--- config.mk ---
export PLATFORM = asap7
export DESIGN_NAME = ace_snoop_read_responder_flat
export DESIGN_NICKNAME = d
export VERILOG_FILES = /design/src/rtl/ace_snoop_read_responder_pkg.sv /design/src/rtl/ace_snoop_read_responder_if.sv /design/src/rtl/ace_snoop_read_responder_line_buffer.sv /design/src/rtl/ace_snoop_read_responder.sv /design/src/flat_wrapper.sv
export SDC_FILE = /design/constraint.sdc
export NUM_CORES = 2
export LEC_CHECK = 0
export BUFFER_PORTS_ARGS = -buffer_cell BUFx2_ASAP7_75t_R
export CAP_MARGIN = 30
export CORE_AREA = 1 1 45.9 46.1
export CORNER = BC
export CTS_CLUSTER_SIZE = 25
export DETAILED_ROUTE_END_ITERATION = 16
export DIE_AREA = 0 0 46.9 47.1
export PLACE_DENSITY_LB_ADDON = 0.15
export SLEW_MARGIN = 40
export SYNTH_ARGS = -nofsm -noshare
export SYNTH_HDL_FRONTEND = slang
export SYNTH_SLANG_ARGS = --single-unit
--- constraint.sdc ---
# times in ps, capacitances in fF
create_clock -name ACLK -period 1230 [get_ports ACLK]
set_clock_uncertainty 5 [all_clocks]
set_input_delay 123 -clock ACLK [delete_from_list [all_inputs] [get_ports ACLK]]
set_output_delay 123 -clock ACLK [all_outputs]
set_load 5 [all_outputs]
--- src/rtl/ace_snoop_read_responder_pkg.sv ---
// ace_resp_pkg: snoop/response encodings and FSM state type for the ACE snoop read responder.
package ace_resp_pkg;
  localparam logic [3:0] SNP_READ_ONCE      = 4'b0000;
  localparam logic [3:0] SNP_READ_SHARED    = 4'b0001;
  localparam logic [3:0] SNP_READ_CLEAN     = 4'b0010;
  localparam logic [3:0] SNP_READ_NSD       = 4'b0011;
  localparam logic [3:0] SNP_READ_UNIQUE    = 4'b0111;
  localparam logic [3:0] SNP_CLEAN_SHARED   = 4'b1000;
  localparam logic [3:0] SNP_CLEAN_INVALID  = 4'b1001;
  localparam logic [3:0] SNP_MAKE_INVALID   = 4'b1101;
  localparam int CR_DATA_TRANSFER = 0;
  localparam int CR_PASS_DIRTY    = 2;
  localparam int CR_IS_SHARED     = 3;
  localparam logic [1:0] RRESP_OKAY = 2'b00;
  typedef enum logic [2:0] {IDLE, WAIT_CR, COLLECT, MEM_RD, WRITEBACK, RESP} state_t;
  function automatic logic is_read(input logic [3:0] s);
    return s inside {SNP_READ_ONCE, SNP_READ_SHARED, SNP_READ_CLEAN, SNP_READ_NSD, SNP_READ_UNIQUE};
  endfunction
  function automatic logic reports_shared(input logic [3:0] s);
    return s inside {SNP_READ_SHARED, SNP_READ_CLEAN, SNP_READ_NSD};
  endfunction
endpackage

--- src/rtl/ace_snoop_read_responder_if.sv ---
// ace_snoop_read_responder_if: request, snoop response/data, memory and R channel bundle.
interface ace_snoop_read_responder_if #(
  parameter int ID_SIZE        = 8,
  parameter int ADDR_SIZE      = 32,
  parameter int DATA_SIZE      = 128,
  parameter int BEATS_PER_LINE = 4
);
  localparam int LINE = DATA_SIZE * BEATS_PER_LINE;
  logic                 req_valid;
  logic                 req_ready;
  logic [ID_SIZE-1:0]   req_id;
  logic [3:0]           req_snoop;
  logic [ADDR_SIZE-1:0] req_addr;
  logic                 cr_valid;
  logic                 cr_ready;
  logic [3:0]           cr_resp;
  logic                 cd_valid;
  logic                 cd_ready;
  logic [DATA_SIZE-1:0] cd_data;
  logic                 mem_rd_en;
  logic                 mem_wr_en;
  logic [ADDR_SIZE-1:0] mem_addr;
  logic [LINE-1:0]      mem_wrdata;
  logic [LINE-1:0]      mem_rddata;
  logic                 RVALID;
  logic                 RREADY;
  logic [ID_SIZE-1:0]   RID;
  logic [DATA_SIZE-1:0] RDATA;
  logic                 RLAST;
  logic [3:0]           RRESP;
  modport slave (
    input  req_valid, req_id, req_snoop, req_addr, cr_valid, cr_resp, cd_valid, cd_data,
           mem_rddata, RREADY,
    output req_ready, cr_ready, cd_ready, mem_rd_en, mem_wr_en, mem_addr, mem_wrdata,
           RVALID, RID, RDATA, RLAST, RRESP
  );
  modport master (
    output req_valid, req_id, req_snoop, req_addr, cr_valid, cr_resp, cd_valid, cd_data,
           mem_rddata, RREADY,
    input  req_ready, cr_ready, cd_ready, mem_rd_en, mem_wr_en, mem_addr, mem_wrdata,
           RVALID, RID, RDATA, RLAST, RRESP
  );
endinterface

--- src/rtl/ace_snoop_read_responder_line_buffer.sv ---
// ace_line_buffer: one cache line of beats with per-beat write, full-line load and indexed read.
module ace_line_buffer #(
  parameter int DATA_SIZE      = 128,
  parameter int BEATS_PER_LINE = 4,
  parameter int IW             = 2
) (
  input  logic                                clk,
  input  logic                                rst,
  input  logic                                i_wr_en,
  input  logic [IW-1:0]                       i_wr_idx,
  input  logic [DATA_SIZE-1:0]                i_wr_data,
  input  logic                                i_load_en,
  input  logic [DATA_SIZE*BEATS_PER_LINE-1:0] i_load_line,
  input  logic [IW-1:0]                       i_rd_idx,
  output logic [DATA_SIZE-1:0]                o_rd_data,
  output logic [DATA_SIZE*BEATS_PER_LINE-1:0] o_line
);
  logic [BEATS_PER_LINE-1:0][DATA_SIZE-1:0] r_beats;
  always_ff @(posedge clk or posedge rst)
    if (rst) r_beats <= '0;
    else if (i_load_en) r_beats <= i_load_line;
    else if (i_wr_en) r_beats[i_wr_idx] <= i_wr_data;
  assign o_line    = r_beats;
  assign o_rd_data = r_beats[i_rd_idx];
endmodule

--- src/rtl/ace_snoop_read_responder.sv ---
// ace_snoop_read_responder: sources a line from snoop data or memory, writes dirty data back, streams it on R.
// Optional ACE_CRITICAL_WORD_FIRST_EN starts the R burst at the addressed beat and wraps.
module ace_snoop_read_responder
  import ace_resp_pkg::*;
#(
  parameter int ID_SIZE        = 8,
  parameter int ADDR_SIZE      = 32,
  parameter int DATA_SIZE      = 128,
  parameter int BEATS_PER_LINE = 4,
  parameter int MEM_RD_LAT     = 2
) (
  input logic ACLK,
  input logic ARESET,
  ace_snoop_read_responder_if.slave bus
);
  localparam int LINE = DATA_SIZE * BEATS_PER_LINE;
  localparam int CW   = BEATS_PER_LINE > 1 ? $clog2(BEATS_PER_LINE) : 1;
  localparam int BOFF = $clog2(DATA_SIZE / 8);
  localparam int LW   = $clog2(MEM_RD_LAT + 1);
  localparam logic [CW-1:0] LAST_K = CW'(BEATS_PER_LINE - 1);
  localparam logic [ADDR_SIZE-1:0] LINE_MASK = ADDR_SIZE'(LINE / 8 - 1);
  state_t               r_state;
  logic                 r_req_ready, r_cr_ready, r_cd_ready, r_mem_rd_en, r_mem_wr_en, r_rvalid;
  logic                 r_dataless, r_shared, r_pass_dirty;
  logic [ID_SIZE-1:0]   r_id;
  logic [3:0]           r_snoop;
  logic [ADDR_SIZE-1:0] r_addr;
  logic [CW-1:0]        r_k;
  logic [LW-1:0]        r_lat;
  logic [CW-1:0]        w_start, w_end, w_next;
  logic                 w_last, w_cd_hs, w_load;
  logic [DATA_SIZE-1:0] w_beat;
  logic [LINE-1:0]      w_line;
`ifdef ACE_CRITICAL_WORD_FIRST_EN
  assign w_start = CW'(r_addr >> BOFF) & LAST_K;
`else
  assign w_start = '0;
`endif
  assign w_end   = (w_start + LAST_K) & LAST_K;
  assign w_next  = (r_k == LAST_K) ? '0 : r_k + 1'b1;
  assign w_last  = r_dataless || r_k == w_end;
  assign w_cd_hs = r_cd_ready && bus.cd_valid;
  assign w_load  = r_state == MEM_RD && r_lat == LW'(MEM_RD_LAT);
  ace_line_buffer #(.DATA_SIZE(DATA_SIZE), .BEATS_PER_LINE(BEATS_PER_LINE), .IW(CW)) u_buf (
    .clk(ACLK), .rst(ARESET),
    .i_wr_en(w_cd_hs), .i_wr_idx(r_k), .i_wr_data(bus.cd_data),
    .i_load_en(w_load), .i_load_line(bus.mem_rddata),
    .i_rd_idx(r_k), .o_rd_data(w_beat), .o_line(w_line)
  );
  assign bus.req_ready  = r_req_ready;
  assign bus.cr_ready   = r_cr_ready;
  assign bus.cd_ready   = r_cd_ready;
  assign bus.mem_rd_en  = r_mem_rd_en;
  assign bus.mem_wr_en  = r_mem_wr_en;
  assign bus.mem_addr   = r_addr & ~LINE_MASK;
  assign bus.mem_wrdata = r_mem_wr_en ? w_line : '0;
  assign bus.RVALID     = r_rvalid;
  assign bus.RID        = r_id;
  assign bus.RDATA      = r_dataless ? '0 : w_beat;
  assign bus.RLAST      = r_rvalid && w_last;
  assign bus.RRESP      = r_rvalid ? {r_shared, 1'b0, RRESP_OKAY} : 4'b0000;
  // Every handshake output is a flop loaded on the transition into the state that owns it.
  always_ff @(posedge ACLK or posedge ARESET)
    if (ARESET) begin
      r_state      <= IDLE;
      r_req_ready  <= 1'b0;
      r_cr_ready   <= 1'b0;
      r_cd_ready   <= 1'b0;
      r_mem_rd_en  <= 1'b0;
      r_mem_wr_en  <= 1'b0;
      r_rvalid     <= 1'b0;
      r_dataless   <= 1'b0;
      r_shared     <= 1'b0;
      r_pass_dirty <= 1'b0;
      r_id         <= '0;
      r_snoop      <= '0;
      r_addr       <= '0;
      r_k          <= '0;
      r_lat        <= '0;
    end else begin
      case (r_state)
        IDLE:
          if (bus.req_valid && r_req_ready) begin
            r_req_ready <= 1'b0;
            r_cr_ready  <= 1'b1;
            r_id        <= bus.req_id;
            r_snoop     <= bus.req_snoop;
            r_addr      <= bus.req_addr;
            r_dataless  <= 1'b0;
            r_state     <= WAIT_CR;
          end else r_req_ready <= 1'b1;
        WAIT_CR:
          if (bus.cr_valid && r_cr_ready) begin
            r_cr_ready   <= 1'b0;
            r_shared     <= bus.cr_resp[CR_IS_SHARED] && reports_shared(r_snoop);
            r_pass_dirty <= bus.cr_resp[CR_PASS_DIRTY];
            r_k          <= '0;
            if (bus.cr_resp[CR_DATA_TRANSFER]) begin
              r_cd_ready <= 1'b1;
              r_state    <= COLLECT;
            end else if (is_read(r_snoop)) begin
              r_mem_rd_en <= 1'b1;
              r_lat       <= '0;
              r_state     <= MEM_RD;
            end else begin
              r_dataless <= 1'b1;
              r_rvalid   <= 1'b1;
              r_state    <= RESP;
            end
          end
        COLLECT:
          if (w_cd_hs) begin
            r_k <= w_next;
            if (r_k == LAST_K) begin
              r_cd_ready <= 1'b0;
              if (r_pass_dirty && r_snoop != SNP_MAKE_INVALID) begin
                r_mem_wr_en <= 1'b1;
                r_state     <= WRITEBACK;
              end else begin
                r_rvalid <= 1'b1;
                r_k      <= w_start;
                r_state  <= RESP;
              end
            end
          end
        MEM_RD: begin
          r_mem_rd_en <= 1'b0;
          r_lat       <= r_lat + 1'b1;
          if (w_load) begin
            r_rvalid <= 1'b1;
            r_k      <= w_start;
            r_state  <= RESP;
          end
        end
        WRITEBACK: begin
          r_mem_wr_en <= 1'b0;
          r_rvalid    <= 1'b1;
          r_k         <= w_start;
          r_state     <= RESP;
        end
        RESP:
          if (r_rvalid && bus.RREADY) begin
            if (w_last) begin
              r_rvalid    <= 1'b0;
              r_req_ready <= 1'b1;
              r_state     <= IDLE;
            end else r_k <= w_next;
          end
        default: r_state <= IDLE;
      endcase
    end
endmodule

--- src/flat_wrapper.sv ---
// flat-port wrapper written by rule: the top's interface ports become plain ports
module ace_snoop_read_responder_flat import ace_resp_pkg::*;
#(
  parameter int ID_SIZE        = 8,
  parameter int ADDR_SIZE      = 32,
  parameter int DATA_SIZE      = 128,
  parameter int BEATS_PER_LINE = 4,
  parameter int MEM_RD_LAT     = 2
)
  (ACLK, ARESET, bus_req_valid, bus_req_id, bus_req_snoop, bus_req_addr, bus_cr_valid, bus_cr_resp, bus_cd_valid, bus_cd_data, bus_mem_rddata, bus_RREADY, bus_req_ready, bus_cr_ready, bus_cd_ready, bus_mem_rd_en, bus_mem_wr_en, bus_mem_addr, bus_mem_wrdata, bus_RVALID, bus_RID, bus_RDATA, bus_RLAST, bus_RRESP);
  ace_snoop_read_responder_if #(.ID_SIZE(ID_SIZE), .ADDR_SIZE(ADDR_SIZE), .DATA_SIZE(DATA_SIZE), .BEATS_PER_LINE(BEATS_PER_LINE)) bus_i ();
  input logic ACLK;
  input logic ARESET;
  input wire logic [$bits(bus_i.req_valid)-1:0] bus_req_valid;
  input wire logic [$bits(bus_i.req_id)-1:0] bus_req_id;
  input wire logic [$bits(bus_i.req_snoop)-1:0] bus_req_snoop;
  input wire logic [$bits(bus_i.req_addr)-1:0] bus_req_addr;
  input wire logic [$bits(bus_i.cr_valid)-1:0] bus_cr_valid;
  input wire logic [$bits(bus_i.cr_resp)-1:0] bus_cr_resp;
  input wire logic [$bits(bus_i.cd_valid)-1:0] bus_cd_valid;
  input wire logic [$bits(bus_i.cd_data)-1:0] bus_cd_data;
  input wire logic [$bits(bus_i.mem_rddata)-1:0] bus_mem_rddata;
  input wire logic [$bits(bus_i.RREADY)-1:0] bus_RREADY;
  output wire logic [$bits(bus_i.req_ready)-1:0] bus_req_ready;
  output wire logic [$bits(bus_i.cr_ready)-1:0] bus_cr_ready;
  output wire logic [$bits(bus_i.cd_ready)-1:0] bus_cd_ready;
  output wire logic [$bits(bus_i.mem_rd_en)-1:0] bus_mem_rd_en;
  output wire logic [$bits(bus_i.mem_wr_en)-1:0] bus_mem_wr_en;
  output wire logic [$bits(bus_i.mem_addr)-1:0] bus_mem_addr;
  output wire logic [$bits(bus_i.mem_wrdata)-1:0] bus_mem_wrdata;
  output wire logic [$bits(bus_i.RVALID)-1:0] bus_RVALID;
  output wire logic [$bits(bus_i.RID)-1:0] bus_RID;
  output wire logic [$bits(bus_i.RDATA)-1:0] bus_RDATA;
  output wire logic [$bits(bus_i.RLAST)-1:0] bus_RLAST;
  output wire logic [$bits(bus_i.RRESP)-1:0] bus_RRESP;
  assign bus_i.req_valid = bus_req_valid;
  assign bus_i.req_id = bus_req_id;
  assign bus_i.req_snoop = bus_req_snoop;
  assign bus_i.req_addr = bus_req_addr;
  assign bus_i.cr_valid = bus_cr_valid;
  assign bus_i.cr_resp = bus_cr_resp;
  assign bus_i.cd_valid = bus_cd_valid;
  assign bus_i.cd_data = bus_cd_data;
  assign bus_i.mem_rddata = bus_mem_rddata;
  assign bus_i.RREADY = bus_RREADY;
  assign bus_req_ready = bus_i.req_ready;
  assign bus_cr_ready = bus_i.cr_ready;
  assign bus_cd_ready = bus_i.cd_ready;
  assign bus_mem_rd_en = bus_i.mem_rd_en;
  assign bus_mem_wr_en = bus_i.mem_wr_en;
  assign bus_mem_addr = bus_i.mem_addr;
  assign bus_mem_wrdata = bus_i.mem_wrdata;
  assign bus_RVALID = bus_i.RVALID;
  assign bus_RID = bus_i.RID;
  assign bus_RDATA = bus_i.RDATA;
  assign bus_RLAST = bus_i.RLAST;
  assign bus_RRESP = bus_i.RRESP;
  ace_snoop_read_responder #(.ID_SIZE(ID_SIZE), .ADDR_SIZE(ADDR_SIZE), .DATA_SIZE(DATA_SIZE), .BEATS_PER_LINE(BEATS_PER_LINE), .MEM_RD_LAT(MEM_RD_LAT)) u_core (.ACLK(ACLK), .ARESET(ARESET), .bus(bus_i));
endmodule
Yosys cells after proc, flatten, opt, wreduce, memory -nomap -nowiden
Index checks and enable logic that the tools add are counted.

word-level totals
  word-level logic and storage cells = 147
  input port bits = 694
  output and inout port bits = 691
  bits in registers = 572

operators by class
  $add $sub $neg = 2
  order comparisons = 2
  equal/unequal tests = 26
  multiplexer cells = 66
  reductions and logical operators = 32

operators with widths
  cell                number
  $mux 512            3
  $bwmux 512          1
  $mux 128            3
  $bmux 128 s2        1
  $demux 128 s2       1
  $mux 3              9
  $mux 1              26
  $mux 2              11
  $pmux 3 s6          1
  $ne 2x1->1 const B  7
  $ne 2x2->1 const B  7
  $pmux 1 s2          6
  $reduce_bool 2->1   6
  $pmux 2 s5          1
  $reduce_and 10->1   1
  $reduce_and 5->1    2
  $reduce_bool 5->1   2
  $logic_and 1x1->1   9
  $eq 4x2->1 const B  2
  $reduce_and 4->1    2
  $reduce_and 7->1    1
  $eq 3x2->1 const B  2
  $eq 3x3->1 const B  2
  $reduce_and 3->1    2
  17 further kinds    20

Longest topological paths before layout
  depth in word-level cells = 7
  mapped depth = 8
  gate-level depth less buffers = 5

Modules after synthesis
A second synthesis with hierarchy kept.

second synthesis, totals
  cells, all modules = 4,884
  area total of the unflattened synthesis = 619.431 µm²

by module, submodules not included
  module                    cells an instance  area an instance (µm²)  seq. area each (µm²)  times used
  ace_line_buffer           3,878              516.730                 194.089               1
  ace_snoop_read_responder  1,006              102.702                 20.470                1

Worst setup path before layout
Ideal clock, no wire load.

  path kind = reg-to-output
  start point = reg u_core.r_k[0]
  end point = out bus_RDATA[112]
  stages on the path, launching flop included = 8
  arrival = 177.6 ps
  setup slack = 924.4 ps
  data required time = 1,102.0 ps
  path buffers = 4
  path through = DFFASRHQNx1 > BUFx3 > BUFx3 > BUFx3 > BUFx2 > NAND2x1 > OA211x2 > OA21x2

between the ends
  longest elaborated chain between the ends = 3

ends and longest elaborated chain
  element                         line                                        text
  start, declared                 ace_snoop_read_responder.sv:28              logic [CW-1:0] r_k;
  start signal, assigned          ace_snoop_read_responder.sv:113             r_k <= w_next;
  start signal, assigned          ace_snoop_read_responder.sv:121             r_k <= w_start;
  start signal, assigned          ace_snoop_read_responder.sv:131             r_k <= w_start;
  $bmux 128 s2                    ace_snoop_read_responder_line_buffer.sv:24  assign o_rd_data = r_beats[i_rd_idx];
  $mux 128 (not written as such)  ace_snoop_read_responder_line_buffer.sv:24
  $mux 128                        ace_snoop_read_responder.sv:59              assign bus.RDATA = r_dataless ? '0 : w_beat;
  end, declared                   flat_wrapper.sv:33                          output wire logic [$bits(bus_i.RDATA)-1:0] bus_RDATA;

Every way passes these cells. The select of a mux whose other input is x is not followed.

Final worst setup path
  start point = reg u_core.r_k[0]
  end point = out bus_RDATA[69]

Same word-level chain as after synthesis.

==> flow_summary_export.csv <==
group,metric,value,unit
outcome,status,"finished clean",
timing,max_freq,1480,MHz
worst_setup_path,worstSetupEndpointType,"output pin",
worst_setup_path,r2r-end,"u_core.u_buf.o_line[199]$_DFFE_PP0P_",
grt,grt_pass1_wl,33340,um
floorplanning,die_h,47.10,um
min_path,min_from,"u_core.r_lat[1]$_DFFE_PP0P_",
worst_setup_path,r2r_start,"u_core.r_k[0]$_DFFE_PP0P_",
synthesis,yosysUniqueCellTypes,33,
worst_setup_path,setup.worst_path.start_class,"flop",
worst_setup_path,crit_path_frequent_cell,"BUFx3",
worst_setup_path,worst-path-buf-inv,5,
floorplanning,start_util,28.01,%
synthesis,synthTopCellsByArea,"DFFASRHQNx1, NOR2x1, AO221x1",
timing,fin_setup_tns,0,ps
floorplanning,dieArea,2209,sq um
grt,track_usage,12.82,%
worst_setup_path,crit_arrival,548,ps
power_and_ir_drop,irDropWorstVdd,1.295,mV
timing,finalHoldViolCount,0,
min_path,holdPathStages,1,
placement,dpl.cell_count,6175,
detailed_routing,drt_wl_total,24910,um
synthesis,synth_top_area_share,38.08,%
worst_setup_path,required,1102,ps
layout,layout.cells.non_filler,6266,
worst_setup_path,cp_slowest_cell,"DFFASRHQNx1",
detailed_routing,wl_m4,3662,um
power_and_ir_drop,powerDensity,2186,nW/um^2
synthesis,ys_ff_latch,566,
synthesis,yosysTopAreaCell,"DFFASRHQNx1",
timing,worstMarginPinSlew,204.2,ps
layout,areaGrowthSynthToFinish,25.33,%
worst_setup_path,r2r_setup_slack,724,ps
worst_setup_path,cp_max_fo,56,
layout,layout_commonest_cell,"BUFx2",
worst_setup_path,worstRegToRegCells,7,
power_and_ir_drop,leakage,0.3847,uW
placement,gp_congestion,0.5986,
synthesis,syn_area,563.4,sq um
layout,fin_util,35.11,%
placement,place.port_buffers,1368,
placement,dpl.hpwl,17990,um
synthesis,syn_inst,4196,
detailed_routing,final_antenna_net_count,0,
layout,antenna_cells,0,
floorplanning,die_w,46.90,um
clock_network,clock_latency,72,ps
clock_network,path_clk_slew,14,ps
clock_network,cts_resized,0,
detailed_routing,wl_m2,8697,um
layout,final_cell_mix,"BUFx2, NOR2x1, OA21x2, DFFASRHQNx1, TIEHIx1",
worst_setup_path,crit_path_max_incr_delay,102,ps
min_path,min_path_type,"flop to flop",
floorplanning,rows,166,
clock_network,cts_hold_buf,0,
clock_network,h-tree-depth,2,
grt,overflow,0,
synthesis,avgSynthCellArea,0.1343,sq um
min_path,holdPathEnd,"u_core.r_lat[1]$_DFFE_PP0P_",
clock_network,cts_setup_buffers,0,
layout,layout-drive-gt1-share,45.79,%
timing,finalMaxSlewViolations,0,
detailed_routing,routedWlPerCell,3.976,um
detailed_routing,vias,51447,
detailed_routing,drc,0,
run,max_cap_viol_count,0,
worst_setup_path,path_cells,"BUFx3, BUFx3, BUFx6f, BUFx16f, NAND2x1, OA211x2, OA21x2, BUFx2",
layout,nets,6521,
floorplanning,io_pins,1385,
worst_setup_path,crit_family,"buffers and inverters",
clock_network,cts.sinks,566,
clock_network,cts_tree,"built",
grt,grt_max_degree,142,
layout,nFillCells,10181,
timing,setup_violations,0,
worst_setup_path,crit_type,"flop to output pin",
floorplanning,fp.coreArea,2011,sq um
clock_network,clk_path_buf_depth,3,
detailed_routing,wl_m3,10410,um
synthesis,ys_seq_area_share,38.08,%
grt,first_global_vias,44048,
timing,slew_headroom,36.18,%
timing,period_minus_slack,675.8,ps
detailed_routing,vias_per_cell,8.211,
clock_network,cts_made_buffers,37,
detailed_routing,drt_pre_antenna_iters,5,
timing,rsz0062_at_grt,"no",
timing,period_share,54.94,%
detailed_routing,drtIter0Drc,1829,
clock_network,root_buffer,"BUFx16f",
synthesis,yosysWarnings,1,
-- per-layer routing --
metal,GRT usage [%],vias to the layer above
M4,6.778,979
M6,0.02506,4
M2,28.02,28484
M7,0,-
M1,-,17341
M3,22.60,4629
M5,6.347,10
-- report_power, final --
group | leakage (uW) | internal [uW] | switching [uW]
registers | 0.0637 | 527 | 43.7
logic | 0.301 | 128 | 99.0
clock network | 0.0199 | 462 | 284
-- synth_stat cells --
cell / count
AND2x2: 131
AND3x1: 9
AND3x2: 1
AND4x1: 4
AND4x2: 1
AO21x1: 5
AO221x1: 513
AO22x1: 2
AOI211x1: 3
AOI21x1: 4
BUFx2: 382
BUFx3: 39
BUFx4f: 25
BUFx6f: 16
DFFASRHQNx1: 566
INVx1: 308
INVx2: 3
INVx3: 1
NAND2x1: 271
NOR2x1: 902
NOR3x1: 1
OA211x2: 261
OA21x2: 690
OA31x2: 2
OAI21x1: 3
OAI22x1: 1
OR2x2: 38
OR3x1: 3
OR4x1: 6
OR5x1: 2
TIEHIx1: 1
TIELOx1: 1
XNOR2x2: 1
-- sequential cells by signal (all words and copies together) (netlist names), 2 cells and up --
register	flops
u_core.r_lat	2
u_core.r_addr	26
u_core.r_k	2
u_core.r_snoop	4
u_core.r_state	3
u_core.u_buf.o_line	512
u_core.bus.RID	8
-- how the worst max path moves through the flow --
stage | start | end | slack [ps] | cells after the start
after floorplan | ARESET | u_core.bus.RID[0]$_DFFE_PP0P_ | 11 | 1
after global placement | u_core.r_k[1]$_DFFE_PP0P_ | bus_RDATA[61] | 666 | 5
after detailed placement | u_core.r_k[0]$_DFFE_PP0P_ | bus_RDATA[69] | 670 | 7
after CTS | u_core.r_k[0]$_DFFE_PP0P_ | bus_RDATA[69] | 578 | 7
after global routing | u_core.r_k[0]$_DFFE_PP0P_ | bus_RDATA[69] | 539 | 8
final | u_core.r_k[0]$_DFFE_PP0P_ | bus_RDATA[69] | 554 | 8
-- cells by family (layout without fill, tap and decap cells) --
| group | Yosys count | after routing | synth area share (%) |
|---|---|---|---|
| xor+xnor | 1 | 1 | 0.02847 |
| flops | 566 | 566 | 38.08 |
| compound gates | 1484 | 1484 | 31.64 |
| buf+inv | 774 | 1855 | 8.915 |
| simple gates | 1369 | 1369 | 21.31 |
| other cells | 2 | 575 | 0.01553 |
-- stage by stage --
step	cell area [sq um]	hold WS, ps	power (uW)	setup WS [ps]
finish	706.1	39.70	1543	554.2
global route	706.1	39.99	1582	539.2
CTS	697.0	37.70	1548	578.2
detailed placement	677.0	38.99	805.4	670.2
global placement	671.2	38.86	802.9	666.4
floorplan	588.5	37.10	745.5	11.12
-- area by class of cell --
class,instances,area [sq um],share of cell area [%]
Clock buffer,56,19.09,2.703
Clock inverter,6,0.9914,0.1404
Inverter,312,13.78,1.951
Multi-Input combinational cell,2854,298.9,42.34
Sequential cell,566,214.6,30.39
Tap cell,416,12.13,1.718
Tie cell,575,25.15,3.562
Timing Repair Buffer,1481,121.5,17.20
(Power assumes the default switching activity.)
